The PDK used here is ASAP7 with modified .lib files: the timing, capacitance and power values were changed, while the .lef, .gds and wire RC files are unchanged. All results below are for the modified .lib, and differ from what the original PDK gives.

File: src/rtl/debounce_pkg.sv
// debounce_pkg: shared constants and helpers for the multi-channel debouncer.
// Optional feature macro used by the design files: DEBOUNCE_EDGE_EN
// (enables the registered rise/fall pulse outputs).
package debounce_pkg;

    // Number of flops in each channel's input synchroniser.
    localparam int SYNC_STAGES = 2;

    // Width of the per-channel stability counter: max(1, clog2(stable_cycles)).
    function automatic int cnt_width(input int stable_cycles);
        int w;
        w = $clog2(stable_cycles);
        return (w < 1) ? 1 : w;
    endfunction

    // True when the block parameters describe a buildable debouncer.
    function automatic bit params_ok(input int channels, input int stable_cycles);
        return (channels >= 1) && (stable_cycles >= 1);
    endfunction

endpackage : debounce_pkg

File: src/rtl/debounce_chan.sv
// debounce_chan: one debounce channel -- 2-flop synchroniser, stability
// counter, registered debounced level and (with DEBOUNCE_EDGE_EN defined)
// one-cycle rise/fall pulses. Without DEBOUNCE_EDGE_EN the pulse ports are
// tied low and no edge registers exist.
module debounce_chan #(
    parameter int   STABLE_CYCLES = 8,
    parameter logic RESET_VAL     = 1'b0
) (
    input  logic clock,
    input  logic reset_n,
    input  logic sample_en,
    input  logic in,
    output logic out,
    output logic rise,
    output logic fall
);
    import debounce_pkg::*;

    localparam int            CW       = cnt_width(STABLE_CYCLES);
    localparam logic [CW-1:0] CNT_LAST = CW'(STABLE_CYCLES - 1);

    logic [SYNC_STAGES-1:0] r_sync;
    logic                   r_out;
    logic [CW-1:0]          r_cnt;

    logic w_s2;
    logic w_match;
    logic w_accept;

    assign w_s2     = r_sync[SYNC_STAGES-1];
    // An agreeing sample always wins, so abort beats accept on the boundary cycle.
    assign w_match  = (w_s2 == r_out);
    assign w_accept = !w_match && sample_en && (r_cnt == CNT_LAST);

    // Synchronise the raw pin, then qualify any change with the stability counter.
    // NOTE: sequential state uses non-blocking assignments so every flop samples
    // the pre-edge values of its neighbours, which is what makes the
    // synchroniser a real two-stage shift.
    always_ff @(posedge clock or negedge reset_n) begin
        if (!reset_n) begin
            r_sync <= {SYNC_STAGES{RESET_VAL}};
            r_out  <= RESET_VAL;
            r_cnt  <= '0;
        end else begin
            r_sync <= {r_sync[SYNC_STAGES-2:0], in};
            if (w_match) begin
                r_cnt <= '0;
            end else if (w_accept) begin
                r_out <= w_s2;
                r_cnt <= '0;
            end else if (sample_en) begin
                r_cnt <= r_cnt + CW'(1);
            end
        end
    end

    assign out = r_out;

`ifdef DEBOUNCE_EDGE_EN
    logic r_rise;
    logic r_fall;

    // Pulse for exactly the cycle in which the debounced level changes.
    always_ff @(posedge clock or negedge reset_n) begin
        if (!reset_n) begin
            r_rise <= 1'b0;
            r_fall <= 1'b0;
        end else begin
            r_rise <= w_accept &  w_s2;
            r_fall <= w_accept & ~w_s2;
        end
    end

    assign rise = r_rise;
    assign fall = r_fall;
`else
    assign rise = 1'b0;
    assign fall = 1'b0;
`endif

endmodule : debounce_chan

File: src/rtl/debounce_multi.sv
// debounce_multi: CHANNELS independent debounce channels sharing only the
// clock, reset and sample-enable tick. Define DEBOUNCE_EDGE_EN to generate
// the rise/fall pulse outputs; otherwise they are constant 0.
module debounce_multi #(
    parameter int   CHANNELS      = 4,
    parameter int   STABLE_CYCLES = 8,
    parameter logic RESET_VAL     = 1'b0
) (
    input  logic                clock,
    input  logic                reset_n,
    input  logic                sample_en,
    input  logic [CHANNELS-1:0] IN,
    output logic [CHANNELS-1:0] OUT,
    output logic [CHANNELS-1:0] rise,
    output logic [CHANNELS-1:0] fall
);
    import debounce_pkg::*;

    // Refuse to elaborate with a zero channel count or zero stability window.
    if (!params_ok(CHANNELS, STABLE_CYCLES)) begin : g_param_err
        $error("debounce_multi: CHANNELS and STABLE_CYCLES must both be >= 1");
    end

    for (genvar i = 0; i < CHANNELS; i++) begin : g_chan
        debounce_chan #(
            .STABLE_CYCLES (STABLE_CYCLES),
            .RESET_VAL     (RESET_VAL)
        ) u_chan (
            .clock     (clock),
            .reset_n   (reset_n),
            .sample_en (sample_en),
            .in        (IN[i]),
            .out       (OUT[i]),
            .rise      (rise[i]),
            .fall      (fall[i])
        );
    end

endmodule : debounce_multi

File: config.mk
export PLATFORM = asap7
export DESIGN_NAME = debounce_multi
export DESIGN_NICKNAME = d
export VERILOG_FILES = /design/src/rtl/debounce_pkg.sv /design/src/rtl/debounce_chan.sv /design/src/rtl/debounce_multi.sv
export SDC_FILE = /design/constraint.sdc
export NUM_CORES = 1
export LEC_CHECK = 0
export BUFFER_PORTS_ARGS = -buffer_cell BUFx4_ASAP7_75t_R
export CAP_MARGIN = 5
export CORE_ASPECT_RATIO = 1.25
export CORE_MARGIN = 1
export CORE_UTILIZATION = 61
export CORNER = WC
export CTS_CLUSTER_DIAMETER = 20
export DETAILED_ROUTE_END_ITERATION = 12
export PLACE_DENSITY = 0.85
export SLEW_MARGIN = 20
export SYNTH_ARGS = -nofsm -noshare
export SYNTH_HDL_FRONTEND = slang
export SYNTH_SLANG_ARGS = --single-unit
export WC_NLDM_LIB_FILES = /design/modified/asap7sc7p5t_AO_RVT_SS_nldm_211120.lib /design/modified/asap7sc7p5t_INVBUF_RVT_SS_nldm_220122.lib /design/modified/asap7sc7p5t_OA_RVT_SS_nldm_211120.lib /design/modified/asap7sc7p5t_SIMPLE_RVT_SS_nldm_211120.lib /design/modified/asap7sc7p5t_SEQ_RVT_SS_nldm_220123.lib
File: constraint.sdc
# times in ps, capacitances in fF
create_clock -name clock -period 590 [get_ports clock]
set_clock_uncertainty 20 [all_clocks]
set_input_delay 29.5 -clock clock [delete_from_list [all_inputs] [get_ports clock]]
set_output_delay 29.5 -clock clock [all_outputs]
set_load 2 [all_outputs]
File: asap7_excerpts/config.mk
# Excerpt of asap7/config.mk
# A value set with ?= is a default, which the design's own settings replace.
export DONT_USE_CELLS          = *x1p*_ASAP7* *xp*_ASAP7*
export DONT_USE_CELLS          += SDF* ICG*
export MIN_ROUTING_LAYER       ?= M2
export MIN_CLK_ROUTING_LAYER   ?= M4
export MAX_ROUTING_LAYER       ?= M7
File: asap7_excerpts/tech.lef
# Excerpt of asap7/lef/asap7_tech_1x_201209.lef
LAYER M2
  TYPE ROUTING ;
  DIRECTION HORIZONTAL ;
  WIDTH 0.018 ;
  PITCH 0.045 0.036 ;
END M2
LAYER M3
  TYPE ROUTING ;
  DIRECTION VERTICAL ;
  PITCH 0.036 ;
  WIDTH 0.018 ;
END M3
LAYER M4
  TYPE ROUTING ;
  DIRECTION HORIZONTAL ;
  PITCH 0.048 ;
  WIDTH 0.024 ;
END M4
LAYER M5
  TYPE ROUTING ;
  DIRECTION VERTICAL ;
  PITCH 0.048 ;
  WIDTH 0.024 ;
END M5
LAYER M6
  TYPE ROUTING ;
  DIRECTION HORIZONTAL ;
  PITCH 0.064 ;
  WIDTH 0.032 ;
END M6
LAYER M7
  TYPE ROUTING ;
  DIRECTION VERTICAL ;
  PITCH 0.064 ;
  WIDTH 0.032 ;
  TYPE ROUTING ;
  DIRECTION VERTICAL ;
END M7
# Excerpt of asap7/lef/asap7sc7p5t_28_R_1x_220121a.lef
SITE asap7sc7p5t
  CLASS CORE ;
  SIZE 0.054 BY 0.270 ;
END asap7sc7p5t
File: asap7_excerpts/setRC.tcl
# Excerpt of asap7/setRC.tcl
# Resistance in kohm and capacitance in fF, per um of wire. Final timing uses extracted values instead.
set_layer_rc -layer M2 -resistance 4.62311E-02 -capacitance 1.84542E-01
set_layer_rc -layer M3 -resistance 3.63251E-02 -capacitance 1.53955E-01
set_layer_rc -layer M4 -resistance 2.03083E-02 -capacitance 1.89434E-01
set_layer_rc -layer M5 -resistance 1.93005E-02 -capacitance 1.71593E-01
set_layer_rc -layer M6 -resistance 1.18619E-02 -capacitance 1.76146E-01
set_layer_rc -layer M7 -resistance 1.25311E-02 -capacitance 1.47030E-01
set_wire_rc -signal -resistance 3.23151E-02 -capacitance 1.73323E-01
set_wire_rc -clock -resistance 5.13971E-02 -capacitance 1.44549E-01
File: asap7_excerpts/modified/cells.lib
/* Modified .lib (not the original ASAP7 values) */
/* Excerpt of the modified library that the flow read. Cells: for some kinds of gate, the type with
   the most instances after synthesis of run 1. It also covers part of the worst setup path after
   layout of run 1. Some of that path's arcs have their delay table, with only the index points near
   the path's slews and loads. Further tables are examples, with their first few index points only.
   All files have the units and conditions of the first. Everything else is left out. */
/* /design/modified/asap7sc7p5t_AO_RVT_SS_nldm_211120.lib (modified) */
library (asap7sc7p5t_AO_RVT_SS_nldm_211120) {
  delay_model : table_lookup;
  capacitive_load_unit (1,ff);
  leakage_power_unit : "1pW";
  time_unit : "1ps";
  voltage_unit : "1V";
  nom_voltage : 0.63;
  lu_table_template (delay_template_7x7_x1) {
    variable_1 : input_net_transition;
    variable_2 : total_output_net_capacitance;
  }
  cell (AO21x1_ASAP7_75t_R) {
    area : 0.08748;
    leakage_power () {
      value : 2552.91;
    }
    pin (Y) {
      direction : output;
      function : "(A1 * A2) + (B)";
      max_capacitance : 46.08;
      timing () {
        related_pin : "A1";
        timing_sense : positive_unate;
        timing_type : combinational;
        cell_rise (delay_template_7x7_x1) {
          index_1 ("5, 10");
          index_2 ("0.72, 1.44");
          values ( \
            "20.3602, 24.6927", \
            "21.4021, 25.7372" \
          );
        }
      }
    }
    pin (A1) {
      direction : input;
      capacitance : 0.452765;
    }
    pin (A2) {
      direction : input;
      capacitance : 0.464862;
    }
    pin (B) {
      direction : input;
      capacitance : 0.465644;
    }
  }
}
/* /design/modified/asap7sc7p5t_INVBUF_RVT_SS_nldm_220122.lib (modified) */
library (asap7sc7p5t_INVBUF_RVT_SS_nldm_211120) {
  lu_table_template (delay_template_7x7_x1) {
    variable_1 : input_net_transition;
    variable_2 : total_output_net_capacitance;
  }
  power_lut_template (power_template_7x7_x1) {
    variable_1 : input_transition_time;
    variable_2 : total_output_net_capacitance;
  }
  cell (BUFx2_ASAP7_75t_R) {
    area : 0.0729;
    leakage_power () {
      value : 4978.78;
    }
    pin (Y) {
      direction : output;
      function : "A";
      max_capacitance : 92.16;
      internal_power () {
        related_pin : "A";
        rise_power (power_template_7x7_x1) {
          index_1 ("5, 10");
          index_2 ("1.44, 2.88, 5.76");
          values ( \
            "0.134195, 0.140308, 0.145091", \
            "0.13234, 0.138248, 0.143082" \
          );
        }
      }
    }
    pin (A) {
      direction : input;
      capacitance : 0.572345;
    }
  }
  cell (BUFx4_ASAP7_75t_R) {
    area : 0.10206;
    pin (Y) {
      direction : output;
      function : "A";
      max_capacitance : 184.32;
      timing () {
        related_pin : "A";
        timing_sense : positive_unate;
        timing_type : combinational;
        cell_rise (delay_template_7x7_x1) {
          index_1 ("10, 20");
          index_2 ("2.88, 5.76, 11.52");
          values ( \
            "25.7275, 30.1018, 37.6248", \
            "28.3809, 32.745, 40.2591" \
          );
        }
      }
    }
    pin (A) {
      direction : input;
      capacitance : 0.577865;
    }
  }
  cell (INVx1_ASAP7_75t_R) {
    area : 0.04374;
    leakage_power () {
      value : 1145.6;
    }
    pin (Y) {
      direction : output;
      function : "!A";
      max_capacitance : 46.08;
      timing () {
        related_pin : "A";
        timing_sense : negative_unate;
        timing_type : combinational;
        cell_rise (delay_template_7x7_x1) {
          index_1 ("40, 80");
          index_2 ("0.72, 1.44");
          values ( \
            "12.7057, 16.9005", \
            "16.8398, 22.6809" \
          );
        }
      }
      internal_power () {
        related_pin : "A";
        rise_power (power_template_7x7_x1) {
          index_1 ("5, 10, 20");
          index_2 ("0.72, 1.44, 2.88");
          values ( \
            "0.150529, 0.152853, 0.154505", \
            "0.146226, 0.149538, 0.151486", \
            "0.141295, 0.143585, 0.146026" \
          );
        }
      }
    }
    pin (A) {
      direction : input;
      capacitance : 0.590341;
    }
  }
}
/* /design/modified/asap7sc7p5t_OA_RVT_SS_nldm_211120.lib (modified) */
library (asap7sc7p5t_OA_RVT_SS_nldm_211120) {
  lu_table_template (delay_template_7x7_x1) {
    variable_1 : input_net_transition;
    variable_2 : total_output_net_capacitance;
  }
  cell (OA21x2_ASAP7_75t_R) {
    area : 0.10206;
    leakage_power () {
      value : 5016.32;
    }
    pin (Y) {
      direction : output;
      function : "(A1 * B) + (A2 * B)";
      max_capacitance : 92.16;
      timing () {
        related_pin : "A1";
        timing_sense : positive_unate;
        timing_type : combinational;
        cell_rise (delay_template_7x7_x1) {
          index_1 ("5, 10, 20");
          index_2 ("1.44, 2.88");
          values ( \
            "19.6282, 23.3997", \
            "20.6235, 24.4001", \
            "22.8675, 26.6261" \
          );
        }
      }
    }
    pin (A1) {
      direction : input;
      capacitance : 0.518135;
    }
    pin (A2) {
      direction : input;
      capacitance : 0.548353;
    }
    pin (B) {
      direction : input;
      capacitance : 0.536924;
    }
  }
}
/* /design/modified/asap7sc7p5t_SIMPLE_RVT_SS_nldm_211120.lib (modified) */
library (asap7sc7p5t_SIMPLE_RVT_SS_nldm_211120) {
  lu_table_template (delay_template_7x7_x1) {
    variable_1 : input_net_transition;
    variable_2 : total_output_net_capacitance;
  }
  cell (AND3x1_ASAP7_75t_R) {
    area : 0.08748;
    leakage_power () {
      value : 3000.52;
    }
    pin (Y) {
      direction : output;
      function : "(A * B * C)";
      max_capacitance : 46.08;
      timing () {
        related_pin : "A";
        timing_sense : positive_unate;
        timing_type : combinational;
        cell_rise (delay_template_7x7_x1) {
          index_1 ("5, 10, 20");
          index_2 ("0.72, 1.44");
          values ( \
            "17.1524, 20.2727", \
            "17.7998, 20.9017", \
            "19.2839, 22.3949" \
          );
        }
      }
    }
    pin (A) {
      direction : input;
      capacitance : 0.669375;
    }
    pin (B) {
      direction : input;
      capacitance : 0.623582;
    }
    pin (C) {
      direction : input;
      capacitance : 0.622618;
    }
  }
  cell (OR4x1_ASAP7_75t_R) {
    area : 0.10206;
    leakage_power () {
      value : 2210.51;
    }
    pin (Y) {
      direction : output;
      function : "(A) + (B) + (C) + (D)";
      max_capacitance : 46.08;
      timing () {
        related_pin : "A";
        timing_sense : positive_unate;
        timing_type : combinational;
        cell_rise (delay_template_7x7_x1) {
          index_1 ("5, 10");
          index_2 ("0.72, 1.44");
          values ( \
            "11.2133, 14.0518", \
            "12.3033, 15.1424" \
          );
        }
      }
    }
    pin (A) {
      direction : input;
      capacitance : 0.648166;
    }
    pin (B) {
      direction : input;
      capacitance : 0.59656;
    }
    pin (C) {
      direction : input;
      capacitance : 0.591848;
    }
    pin (D) {
      direction : input;
      capacitance : 0.614187;
    }
  }
  cell (TIEHIx1_ASAP7_75t_R) {
    area : 0.04374;
    leakage_power () {
      value : 2.92287;
    }
    pin (H) {
      direction : output;
      function : "1";
    }
  }
  cell (XNOR2x2_ASAP7_75t_R) {
    area : 0.16038;
    leakage_power () {
      value : 4887.14;
    }
    pin (Y) {
      direction : output;
      function : "(A * B) + (!A * !B)";
      max_capacitance : 92.16;
      timing () {
        related_pin : "A";
        timing_sense : positive_unate;
        timing_type : combinational;
        when : "B";
        cell_rise (delay_template_7x7_x1) {
          index_1 ("5, 10, 20");
          index_2 ("1.44, 2.88");
          values ( \
            "19.6578, 23.2857", \
            "20.4736, 24.1027", \
            "22.0815, 25.704" \
          );
        }
      }
    }
    pin (A) {
      direction : input;
      capacitance : 0.902191;
    }
    pin (B) {
      direction : input;
      capacitance : 0.858791;
    }
  }
}
/* /design/modified/asap7sc7p5t_SEQ_RVT_SS_nldm_220123.lib (modified) */
library (asap7sc7p5t_SEQ_RVT_SS_nldm_220123) {
  lu_table_template (delay_template_7x7) {
    variable_1 : input_net_transition;
    variable_2 : total_output_net_capacitance;
  }
  power_lut_template (passive_power_template_7x1) {
    variable_1 : input_transition_time;
  }
  cell (DFFASRHQNx1_ASAP7_75t_R) {
    area : 0.37908;
    leakage_power () {
      value : 9530.45;
    }
    pin (QN) {
      direction : output;
      function : "IQN";
      max_capacitance : 46.08;
      timing () {
        related_pin : "CLK";
        timing_sense : non_unate;
        timing_type : rising_edge;
        cell_fall (delay_template_7x7) {
          index_1 ("20, 40, 80");
          index_2 ("0.72, 1.44, 2.88");
          values ( \
            "73.8559, 81.8975, 94.1124", \
            "79.7945, 87.8352, 100.058", \
            "89.268, 97.34, 109.564" \
          );
        }
      }
    }
    pin (CLK) {
      direction : input;
      capacitance : 0.512099;
      internal_power () {
        when : "(!D * !RESETN * !SETN * !QN)";
        rise_power (passive_power_template_7x1) {
          index_1 ("5, 10, 20");
          values ( \
            "0.26958, 0.267584, 0.264422" \
          );
        }
      }
    }
    pin (D) {
      direction : input;
      capacitance : 0.622817;
    }
    pin (RESETN) {
      direction : input;
      capacitance : 0.830749;
    }
    pin (SETN) {
      direction : input;
      capacitance : 1.21116;
    }
    ff (IQN,IQNN) {
      clear : "!SETN";
      clocked_on : "CLK";
      next_state : "!D";
      preset : "!RESETN";
    }
  }
}
# results with the modified .lib
-- Cells and area after synthesis of run 1, for the excerpt's cell types
- cells by type (cell type ; number ; total area (um^2)):
    DFFASRHQNx1 ; 24 ; 9.098
    INVx1 ; 24 ; 1.050
    BUFx2 ; 12 ; 0.875
    OA21x2 ; 8 ; 0.816
    AND3x1 ; 8 ; 0.700
    XNOR2x2 ; 4 ; 0.642
    OR4x1 ; 4 ; 0.408
    AO21x1 ; 4 ; 0.350
    TIEHIx1 ; 1 ; 0.044
    other types (10) ; 28 ; 3.441
    all cells ; 117 ; 17.423

-- Cell delays on the worst setup path of the routed design of run 1
Extracted parasitics: loads include the wires, and delays are computed at the effective capacitance, not at the whole load.
- kind: flip-flop to output port
- clock arrival at the launching flip-flop: 54.9 ps
- arc by arc (cell type ; timing arc ; edge in and out ; input wire delay (ps) ; input transition (ps) ; fanout ; output load (fF) ; cell delay (ps)):
    DFFASRHQNx1 ; CLK -> QN ; rise -> fall ; 0.0 ; 51.5 ; 2 ; 1.81 ; 93.7
    INVx1 ; A -> Y ; fall -> rise ; 0.2 ; 42.5 ; 2 ; 1.23 ; 16.0
    BUFx4 ; A -> Y ; rise -> rise ; 0.1 ; 18.6 ; 1 ; 2.16 ; 26.9
- arrival time: 191.8 ps
- required time: 540.5 ps
- slack: 348.7 ps

# results with the modified .lib
==> impl_metrics.yaml, run 1 <==
routing:
  dr.pass1.iters: 2
  post_drt_wl_per_cell_microns: 1.29
  antenna_left: 0
  viasPerCell: 5.22
  drc: 0
  vias: 1060
  drt_wl_total_microns: 262
  dr.first_iter.drc_count: 51
clock_network:
  cts.path.max_buffers: 2
  cts_buffers: 3
  tritoncts: "done"
  cts_setup_buffers: 0
  clk_pin_slew_worst_paths_ps: 51
  cts-resized-gates: 0
  cts_hold_buffers: 14
  root_buffer: "BUFx2"
  clk_latency_ps: 55
  cts.sinks: 24
  htreeDepth: 1
worst_setup_path:
  worstSetupEndpointType: "primary output"
  reg2reg_depth: 3
  r2r_end: "g_chan[1].u_chan.r_cnt[1]$_DFFE_PN0P_"
  crit_buf_inv: 2
  start_kind: "flop"
  path_max_fanout: 2
  crit_arrival_ps: 192
  reg2reg_from: "g_chan[1].u_chan.r_cnt[0]$_DFFE_PN0P_"
  path_cells: "INVx1 > BUFx4"
  reg2reg_slack_ps: 369
  cpPeakStageDelay_ps: 94
  critPathKind: "flop to primary output"
  cp_slowest_cell: "DFFASRHQNx1"
  crit_required_ps: 541
  crit_family: "flip-flops"
synthesis:
  yosysUniqueCellTypes: 19
  avgSynthCellArea_sq_um: 0.149
  synth_top_area_frac: 0.522
  synth.largest_area_cell: "DFFASRHQNx1"
  syn_area_sq_um: 17.4
  ys_ff_latch: 24
  yosys.area_share.simple: 0.147
  synth_xor_xnor_area_share: 0.0736
  ys_seq_area_frac: 0.522
  synth_fa_ha_area_frac: 0
  yosys_warnings: 1
  synthTopCellsByArea: "DFFASRHQNx1 (52%), INVx1 (6.0%), BUFx2 (5.0%)"
  synth_compound_area_frac: 0.117
  synth_comb_area_leader: "simple AND/OR/NAND/NOR gates"
  postSynthCellCount: 117
pwr:
  leakagePower_nw: 406
  p_per_area_nw_per_um2: 3320
  vdd.ir_drop.worst_mv: 1.88
  power_w: 0.0000700
place:
  post-place-ws_ps: 375
  portBuffers: 10
  dpl.hpwl_microns: 203
  dp_cells: 185
  gp_congestion: 0.494
timing:
  relSlewSlack: 0.576
  fmax_mhz: 4140
  setup_viol: 0
  slew_violations: 0
  whs_ps: 1.62
  worst_pin_slew_ps: 136
  hold_viol_final: 0
  rsz0062_at_grt: "no"
  period_minus_slack_ps: 241
  setup_slack_ps: 349
  final.setup.tns_ps: 0
  timing.final.crit_share: 0.409
floorplan:
  row_count: 21
  die_h_microns: 7.98
  num_io_pins: 19
  start_util: 0.647
  core-area_sq_um: 26.9
  die_w_microns: 6.78
  fp.dieArea_sq_um: 54.1
grt:
  grt.total_usage: 0.0649
  grt_pass1_wl_microns: 440
  gr-total-overflow: 0
  grt_pass1_vias: 1070
  grt_max_degree: 25
finish:
  stdcell_count: 203
  drive_gt1_frac: 0.354
  fillerInstances: 114
  area_growth_pct: 21.2
  num_antenna_cells: 0
  nets: 169
outcome:
  run_status: "finished, final reports clean"
worst_hold_path:
  hp-class: "input pin to asynchronous set/reset pin"
flow_run:
  maxCapViolations: 0
[routing by layer]
metal  track usage  vias up  wire length, microns
M6               0        0                     0
M3           0.155       45                   149
M4          0.0171       18                    14
M5          0.0247        0                    15
M7               0        -                     0
M1               -      413                     -
M2           0.117      584                    82
[cells by family (layout without fill, tap and decap cells)]
group	Yosys count	after routing
xor+xnor	8	8
other cells	2	32
compound gates	16	16
simple gates	28	28
flops	24	24
buf+inv	39	53
[synthesized netlist by cell type]
cell         count
OR2x2            4
DFFASRHQNx1     24
AO21x1           4
OR3x1            4
BUFx12f          1
AND3x1           8
OA21x2           8
OR4x1            4
XNOR2x2          4
AND4x1           4
INVx1           24
AND2x2           4
TIELOx1          1
TIEHIx1          1
XOR2x2           4
INVx3            1
OA31x2           4
BUFx2           12
BUFx3            1
[worst register-to-register path, stage by stage (launching register included)]
cell and delay [ps]:
DFFASRHQNx1 111, INVx1 25, AO21x1 25, AND3x1 20
[state kept, by name (all words and copies together) (netlist names)]
signal                cells
g_chan.u_chan.out         4
g_chan.u_chan.r_sync      8
g_chan.u_chan.r_cnt      12
[power breakdown]
part | internal, W | switching, W
Sequential | 0.0000351 | 0.00000197
Clock | 0.00000640 | 0.0000123
Combinational | 0.00000732 | 0.00000653
Total | 0.0000488 | 0.0000208
[cell type report]
class                      instances  area [sq um]  share of cell area
tie                               32          1.40              0.0663
timing repair buffer              24          2.04              0.0967
multi-input combinational         52          5.89               0.279
tap                               42          1.22              0.0580
clock buffer                       4         0.335              0.0159
inverter                          25          1.12              0.0532
sequential                        24          9.10               0.431
[cells in the final DEF (no fill, tap or decap), drive strengths merged]
cell / Yosys / routed
AND3: 8 / 8
OR2: 4 / 4
AND4: 4 / 4
TIEHI: 1 / 24
DFFASRHQN: 24 / 24
OA21: 8 / 8
AND2: 4 / 4
BUF: 14 / 28
OR4: 4 / 4
OR3: 4 / 4
OA31: 4 / 4
TIELO: 1 / 8
INV: 25 / 25
XNOR2: 4 / 4
AO21: 4 / 4
XOR2: 4 / 4
[worst max-delay path by stage]
| stage | from | endpoint | slack, ps | depth (start not counted) |
|---|---|---|---|---|
| floorplan | g_chan[0].u_chan.out$_DFFE_PN0P_ | g_chan[0].u_chan.r_cnt[2]$_DFFE_PN0P_ | 385 | 3 |
| global placement | g_chan[1].u_chan.r_cnt[0]$_DFFE_PN0P_ | g_chan[1].u_chan.r_cnt[1]$_DFFE_PN0P_ | 380 | 3 |
| detailed placement | g_chan[1].u_chan.r_cnt[0]$_DFFE_PN0P_ | g_chan[1].u_chan.r_cnt[1]$_DFFE_PN0P_ | 375 | 3 |
| CTS | g_chan[3].u_chan.out$_DFFE_PN0P_ | OUT[3] | 349 | 2 |
| global route | g_chan[3].u_chan.out$_DFFE_PN0P_ | OUT[3] | 343 | 2 |
| finish | g_chan[0].u_chan.out$_DFFE_PN0P_ | OUT[0] | 349 | 2 |
[stage by stage]
step                       util  area (sq um)
after floorplan               -          18.7
after global placement    0.733          19.8
after detailed placement  0.733          19.8
after CTS                 0.784          21.1
after global routing      0.784          21.1
final                     0.784          21.1
(Power assumes the default switching activity.)
==> inputs of run 2 (changes only) <==
--- a/config.mk
+++ b/config.mk
@@ -9,11 +9,11 @@
 export CAP_MARGIN = 5
 export CORE_ASPECT_RATIO = 1.25
 export CORE_MARGIN = 1
-export CORE_UTILIZATION = 61
+export CORE_UTILIZATION = 56
 export CORNER = WC
 export CTS_CLUSTER_DIAMETER = 20
 export DETAILED_ROUTE_END_ITERATION = 12
-export PLACE_DENSITY = 0.85
+export PLACE_DENSITY = 0.79
 export SLEW_MARGIN = 20
 export SYNTH_ARGS = -nofsm -noshare
 export SYNTH_HDL_FRONTEND = slang
==> constraint.sdc (replaced) <==
# times in ps, capacitances in fF
create_clock -name clock -period 230 [get_ports clock]
set_clock_uncertainty 20 [all_clocks]
set_input_delay 11.5 -clock clock [delete_from_list [all_inputs] [get_ports clock]]
set_output_delay 11.5 -clock clock [all_outputs]
set_load 2 [all_outputs]
# results with the modified .lib
==> run 2 against run 1 <==
Compared with the run above:
- non-clock buffer count is 10 higher
- die area is 6.5% higher
- wire length is 1.5% lower
- utilization is 3.7 points lower
- largest power group unchanged
- global-route usage is 0.54 points lower
- combinational power grew to 2.9 times the previous value
==> impl_metrics.yaml, run 2 (synthesized netlist as in run 1, its figures left out) <==
worst_setup_path:
  reg2reg_depth: 3
  path_max_fanout: 2
  critPathKind: "flop to primary output"
  reg2reg_from: "g_chan[0].u_chan.out$_DFFE_PN0P_"
  start_kind: "flop"
  crit_required_ps: 199
  r2r_end: "g_chan[0].u_chan.r_cnt[2]$_DFFE_PN0P_"
  worstSetupEndpointType: "primary output"
  reg2reg_slack_ps: 16
  crit_arrival_ps: 189
place:
  dpl.hpwl_microns: 183
  gp_congestion: 0.500
  portBuffers: 10
  post-place-ws_ps: 19.4
routing:
  antenna_left: 0
  drt_wl_total_microns: 258
  viasPerCell: 5.21
  dr.pass1.iters: 2
  vias: 1114
  drc: 0
  dr.first_iter.drc_count: 30
  post_drt_wl_per_cell_microns: 1.21
grt:
  grt_pass1_wl_microns: 445
  grt_max_degree: 25
  grt.total_usage: 0.0596
  gr-total-overflow: 0
  grt_pass1_vias: 1104
finish:
  final_common_cell: "BUFx2"
  largest_register: "g_chan.u_chan.r_cnt"
  num_antenna_cells: 0
  drive_gt1_frac: 0.388
  largest_reg_flops: 12
  area_growth_pct: 25.0
  finalCoreUtilization: 0.746
  nets: 179
  final_cell_mix: "BUFx2 (27), INVx1 (24), DFFASRHQNx1 (24), TIEHIx1 (24), BUFx4 (10)"
timing:
  whs_ps: 0.965
  fmax_mhz: 4540
  relSlewSlack: 0.573
  worst_pin_slew_ps: 137
  rsz0062_at_grt: "no"
  slew_violations: 0
  timing.final.crit_share: 0.958
  final.setup.tns_ps: 0
  hold_viol_final: 0
  setup_slack_ps: 9.58
  setup_viol: 0
  period_minus_slack_ps: 220
floorplan:
  num_io_pins: 19
  die_w_microns: 6.99
  fp.dieArea_sq_um: 57.6
  start_util: 0.597
  die_h_microns: 8.24
  row_count: 22
  core-area_sq_um: 29.2
worst_hold_path:
  hp-class: "input pin to asynchronous set/reset pin"
clock_network:
  clk_latency_ps: 54
  tritoncts: "done"
  cts_buffers: 3
  cts.sinks: 24
  clk_pin_slew_worst_paths_ps: 47
  root_buffer: "BUFx2"
  cts.path.max_buffers: 2
  htreeDepth: 1
  cts-resized-gates: 0
pwr:
  vdd.ir_drop.worst_mv: 4.43
  p_per_area_nw_per_um2: 8010
  leakagePower_nw: 427
  power_w: 0.000175
outcome:
  run_status: "finished, final reports clean"
flow_run:
  maxCapViolations: 0
==> run 2: worst max-delay path, stage by stage, from the launching register on <==
cell and delay, ps:
DFFASRHQNx1 92, INVx1 16, BUFx4 27
==> run 2: metrics by stage <==
stage,instances,cell area [sq um]
2_1_floorplan,147,18.7
3_3_place_gp,191,20.1
3_5_place_dp,191,20.1
4_1_cts,214,21.8
5_1_grt,214,21.8
6_report,214,21.8
==> run 2: what timing repair did <==
| action | in CTS | in global routing |
|---|---|---|
| endpoints found under the hold margin | 44 | 0 |
| setup buffers | 0 | 0 |
| setup endpoints to repair | 0 | 0 |
| hold buffers | 20 | 0 |
==> run 2: how the worst max path moves through the flow <==
stage                                                startpoint                                     to  slack (ps)
after detailed placement  g_chan[3].u_chan.r_cnt[0]$_DFFE_PN0P_  g_chan[3].u_chan.r_cnt[0]$_DFFE_PN0P_          19
after global placement     g_chan[2].u_chan.r_sync[1]$_DFF_PN0_  g_chan[2].u_chan.r_cnt[2]$_DFFE_PN0P_          20
after CTS                      g_chan[2].u_chan.out$_DFFE_PN0P_                                 OUT[2]           8
after global routing           g_chan[2].u_chan.out$_DFFE_PN0P_                                 OUT[2]         0.9
after floorplan                g_chan[0].u_chan.out$_DFFE_PN0P_  g_chan[0].u_chan.r_cnt[2]$_DFFE_PN0P_          25
final                          g_chan[2].u_chan.out$_DFFE_PN0P_                                 OUT[2]          10
==> run 2: layer usage <==
metal / wire, microns / share of wire / up-vias / GRT usage
M1: - / - / 432 / -
M2: 86 / 0.33 / 607 / 0.112
M3: 137 / 0.53 / 57 / 0.128
M4: 18 / 0.070 / 18 / 0.0201
M5: 15 / 0.058 / 0 / 0.0299
M6: 0 / 0 / 0 / 0
M7: 0 / 0 / - / 0
==> run 2: layout make-up <==
| class | instances | area (sq um) |
|---|---|---|
| multi-input cells | 52 | 5.89 |
| clock buffers | 3 | 0.219 |
| fillers | 126 | 7.41 |
| flip-flops and latches | 24 | 9.10 |
| well taps | 44 | 1.28 |
| inverters | 25 | 1.12 |
| tie cells | 32 | 1.40 |
| repair buffers | 34 | 2.77 |
==> run 2: power by group <==
group / total (W) / internal, W / switching (W)
sequential: 0.0000936 / 0.0000901 / 0.00000344
clock: 0.0000405 / 0.0000105 / 0.0000300
combinational: 0.0000404 / 0.0000211 / 0.0000190
==> inputs of run 3 (changes only) <==
--- a/config.mk
+++ b/config.mk
@@ -13,7 +13,7 @@
 export CORNER = WC
 export CTS_CLUSTER_DIAMETER = 20
 export DETAILED_ROUTE_END_ITERATION = 12
-export PLACE_DENSITY = 0.79
+export PLACE_DENSITY = 0.77
 export SLEW_MARGIN = 20
 export SYNTH_ARGS = -nofsm -noshare
 export SYNTH_HDL_FRONTEND = slang
# results with the modified .lib
==> run 3 against run 2 <==
Compared with the run above:
- wire length increased by 2.7%
- flip-flop and latch count unchanged
- highest routed layer unchanged
- largest cell class unchanged
- critical path type unchanged
- critical endpoint is now OUT[0]
- final cell count unchanged
- total power increased by 3.9%
- setup slack got worse by 0.72 ps
- combinational power decreased by 4%
==> impl_metrics.yaml, run 3 (synthesized netlist as in run 1, its figures left out) <==
outcome:
  run_status: "finished, final reports clean"
grt:
  gr-total-overflow: 0
  grt_pass1_wl_microns: 450
  grt.total_usage: 0.0614
  grt_pass1_vias: 1088
  grt_max_degree: 25
routing:
  drt-m2-wl_microns: 75
  drc: 0
  dr.first_iter.drc_count: 21
  vias: 1083
  wl_m4_microns: 18
  drt_wl_total_microns: 265
  antenna_left: 0
  wl_m3_microns: 158
  dr.pass1.iters: 2
  viasPerCell: 5.06
  post_drt_wl_per_cell_microns: 1.24
pwr:
  netSwitchingPower_w: 0.0000537
  p_int_w: 0.000127
  leakagePower_nw: 429
  clkPwrFrac: 0.263
  power_w: 0.000181
  switching_share: 0.296
  seq_power_share: 0.522
  p_comb_frac: 0.214
  p_per_area_nw_per_um2: 8310
  vdd.ir_drop.worst_mv: 5.21
worst_setup_path:
  path_max_fanout: 2
  crit_required_ps: 199
  worstSetupEndpointType: "primary output"
  cp_slowest_cell: "DFFASRHQNx1"
  critPathKind: "flop to primary output"
  path_cells: "INVx1 > BUFx4"
  cpPeakStageDelay_ps: 92
  crit_family: "flip-flops"
  start_kind: "flop"
  crit_buf_inv: 2
  crit_arrival_ps: 190
timing:
  fmax_mhz: 4520
  hold_viol_final: 0
  worst_pin_slew_ps: 129
  final.setup.tns_ps: 0
  relSlewSlack: 0.596
  slew_violations: 0
  rsz0062_at_grt: "no"
  period_minus_slack_ps: 221
  setup_viol: 0
  timing.final.crit_share: 0.961
  whs_ps: 0.732
floorplan:
  start_util: 0.597
  num_io_pins: 19
  die_w_microns: 6.99
  die_h_microns: 8.24
  row_count: 22
  fp.dieArea_sq_um: 57.6
  core-area_sq_um: 29.2
clock_network:
  cts_setup_buffers: 0
  cts.path.max_buffers: 2
  cts.sinks: 24
  clk_pin_slew_worst_paths_ps: 49
  tritoncts: "done"
  root_buffer: "BUFx2"
  clk_latency_ps: 54
  cts_buffers: 3
  htreeDepth: 1
finish:
  area_growth_pct: 25.3
  drive_gt1_frac: 0.388
  final_cell_mix: "BUFx2 (26), INVx1 (24), DFFASRHQNx1 (24), TIEHIx1 (24), BUFx4 (10)"
  nets: 178
  seq_area_sq_um: 9.10
  final_common_cell: "BUFx2"
  fillerInstances: 143
  multi_input_area_sq_um: 5.89
  finalCoreUtilization: 0.748
  num_antenna_cells: 0
  largest_register: "g_chan.u_chan.r_cnt"
  largest_reg_flops: 12
worst_hold_path:
  hp-class: "input pin to asynchronous set/reset pin"
place:
  gp_congestion: 0.505
  portBuffers: 10
  dpl.hpwl_microns: 187
flow_run:
  maxCapViolations: 0
-- run 3: path summary, 6_finish.rpt --
check / from / endpoint / slack [ps] / cells after the start
hold reg to reg: g_chan[3].u_chan.r_sync[0]$_DFF_PN0_ / g_chan[3].u_chan.r_sync[1]$_DFF_PN0_ / 32 / 1
setup reg to reg: g_chan[0].u_chan.r_sync[1]$_DFF_PN0_ / g_chan[0].u_chan.r_cnt[2]$_DFFE_PN0P_ / 10 / 3
min in group clock: sample_en / g_chan[3].u_chan.r_cnt[2]$_DFFE_PN0P_ / 3 / 4
hold / removal: reset_n / g_chan[1].u_chan.r_cnt[1]$_DFFE_PN0P_ / 0.7 / 4
setup / recovery: g_chan[0].u_chan.out$_DFFE_PN0P_ / OUT[0] / 9 / 2
max in group asynchronous: reset_n / g_chan[3].u_chan.r_sync[0]$_DFF_PN0_ / 152 / 4
-- run 3: tightest hold or removal path, stage by stage --
cell,delay [ps]
BUFx2,14
BUFx2,16
BUFx4,22
BUFx2,60
-- run 3: repair_timing --
action	CTS	global route
endpoints found under the hold margin	44	0
hold buffers	20	0
resized for setup	0	0
-- run 3: cell type report --
| type | count | area share |
|---|---|---|
| tap | 44 | 0.0588 |
| inverter | 25 | 0.0514 |
| multi-input combinational | 52 | 0.270 |
| timing repair buffer | 33 | 0.124 |
| tie | 32 | 0.0641 |
| clock buffer | 4 | 0.0154 |
| sequential | 24 | 0.417 |
-- run 3: power groups by stage --
stage,registers (W),clock network [W],logic (W)
final,0.0000947,0.0000478,0.0000389
after floorplan,0.0000971,0,0.0000291
after global placement,0.0000971,0,0.0000334
after detailed placement,0.0000973,0,0.0000339
after global routing,0.0000951,0.0000515,0.0000406
after CTS,0.0000947,0.0000485,0.0000384
-- run 3: routing by layer --
layer / share of wire / global-route usage
M5: 0.049 / 0.0248
M3: 0.60 / 0.148
M6: 0 / 0
M4: 0.068 / 0.0187
M7: 0 / 0
M2: 0.28 / 0.103
-- run 3: through the flow --
step / cells / setup slack [ps] / instance area (sq um)
after global routing: 214 / 0.833 / 21.8
after global placement: 190 / 20.3 / 20.0
after detailed placement: 190 / 17.2 / 20.0
final: 214 / 8.86 / 21.8
after floorplan: 147 / 24.8 / 18.7
after CTS: 214 / 7.85 / 21.8
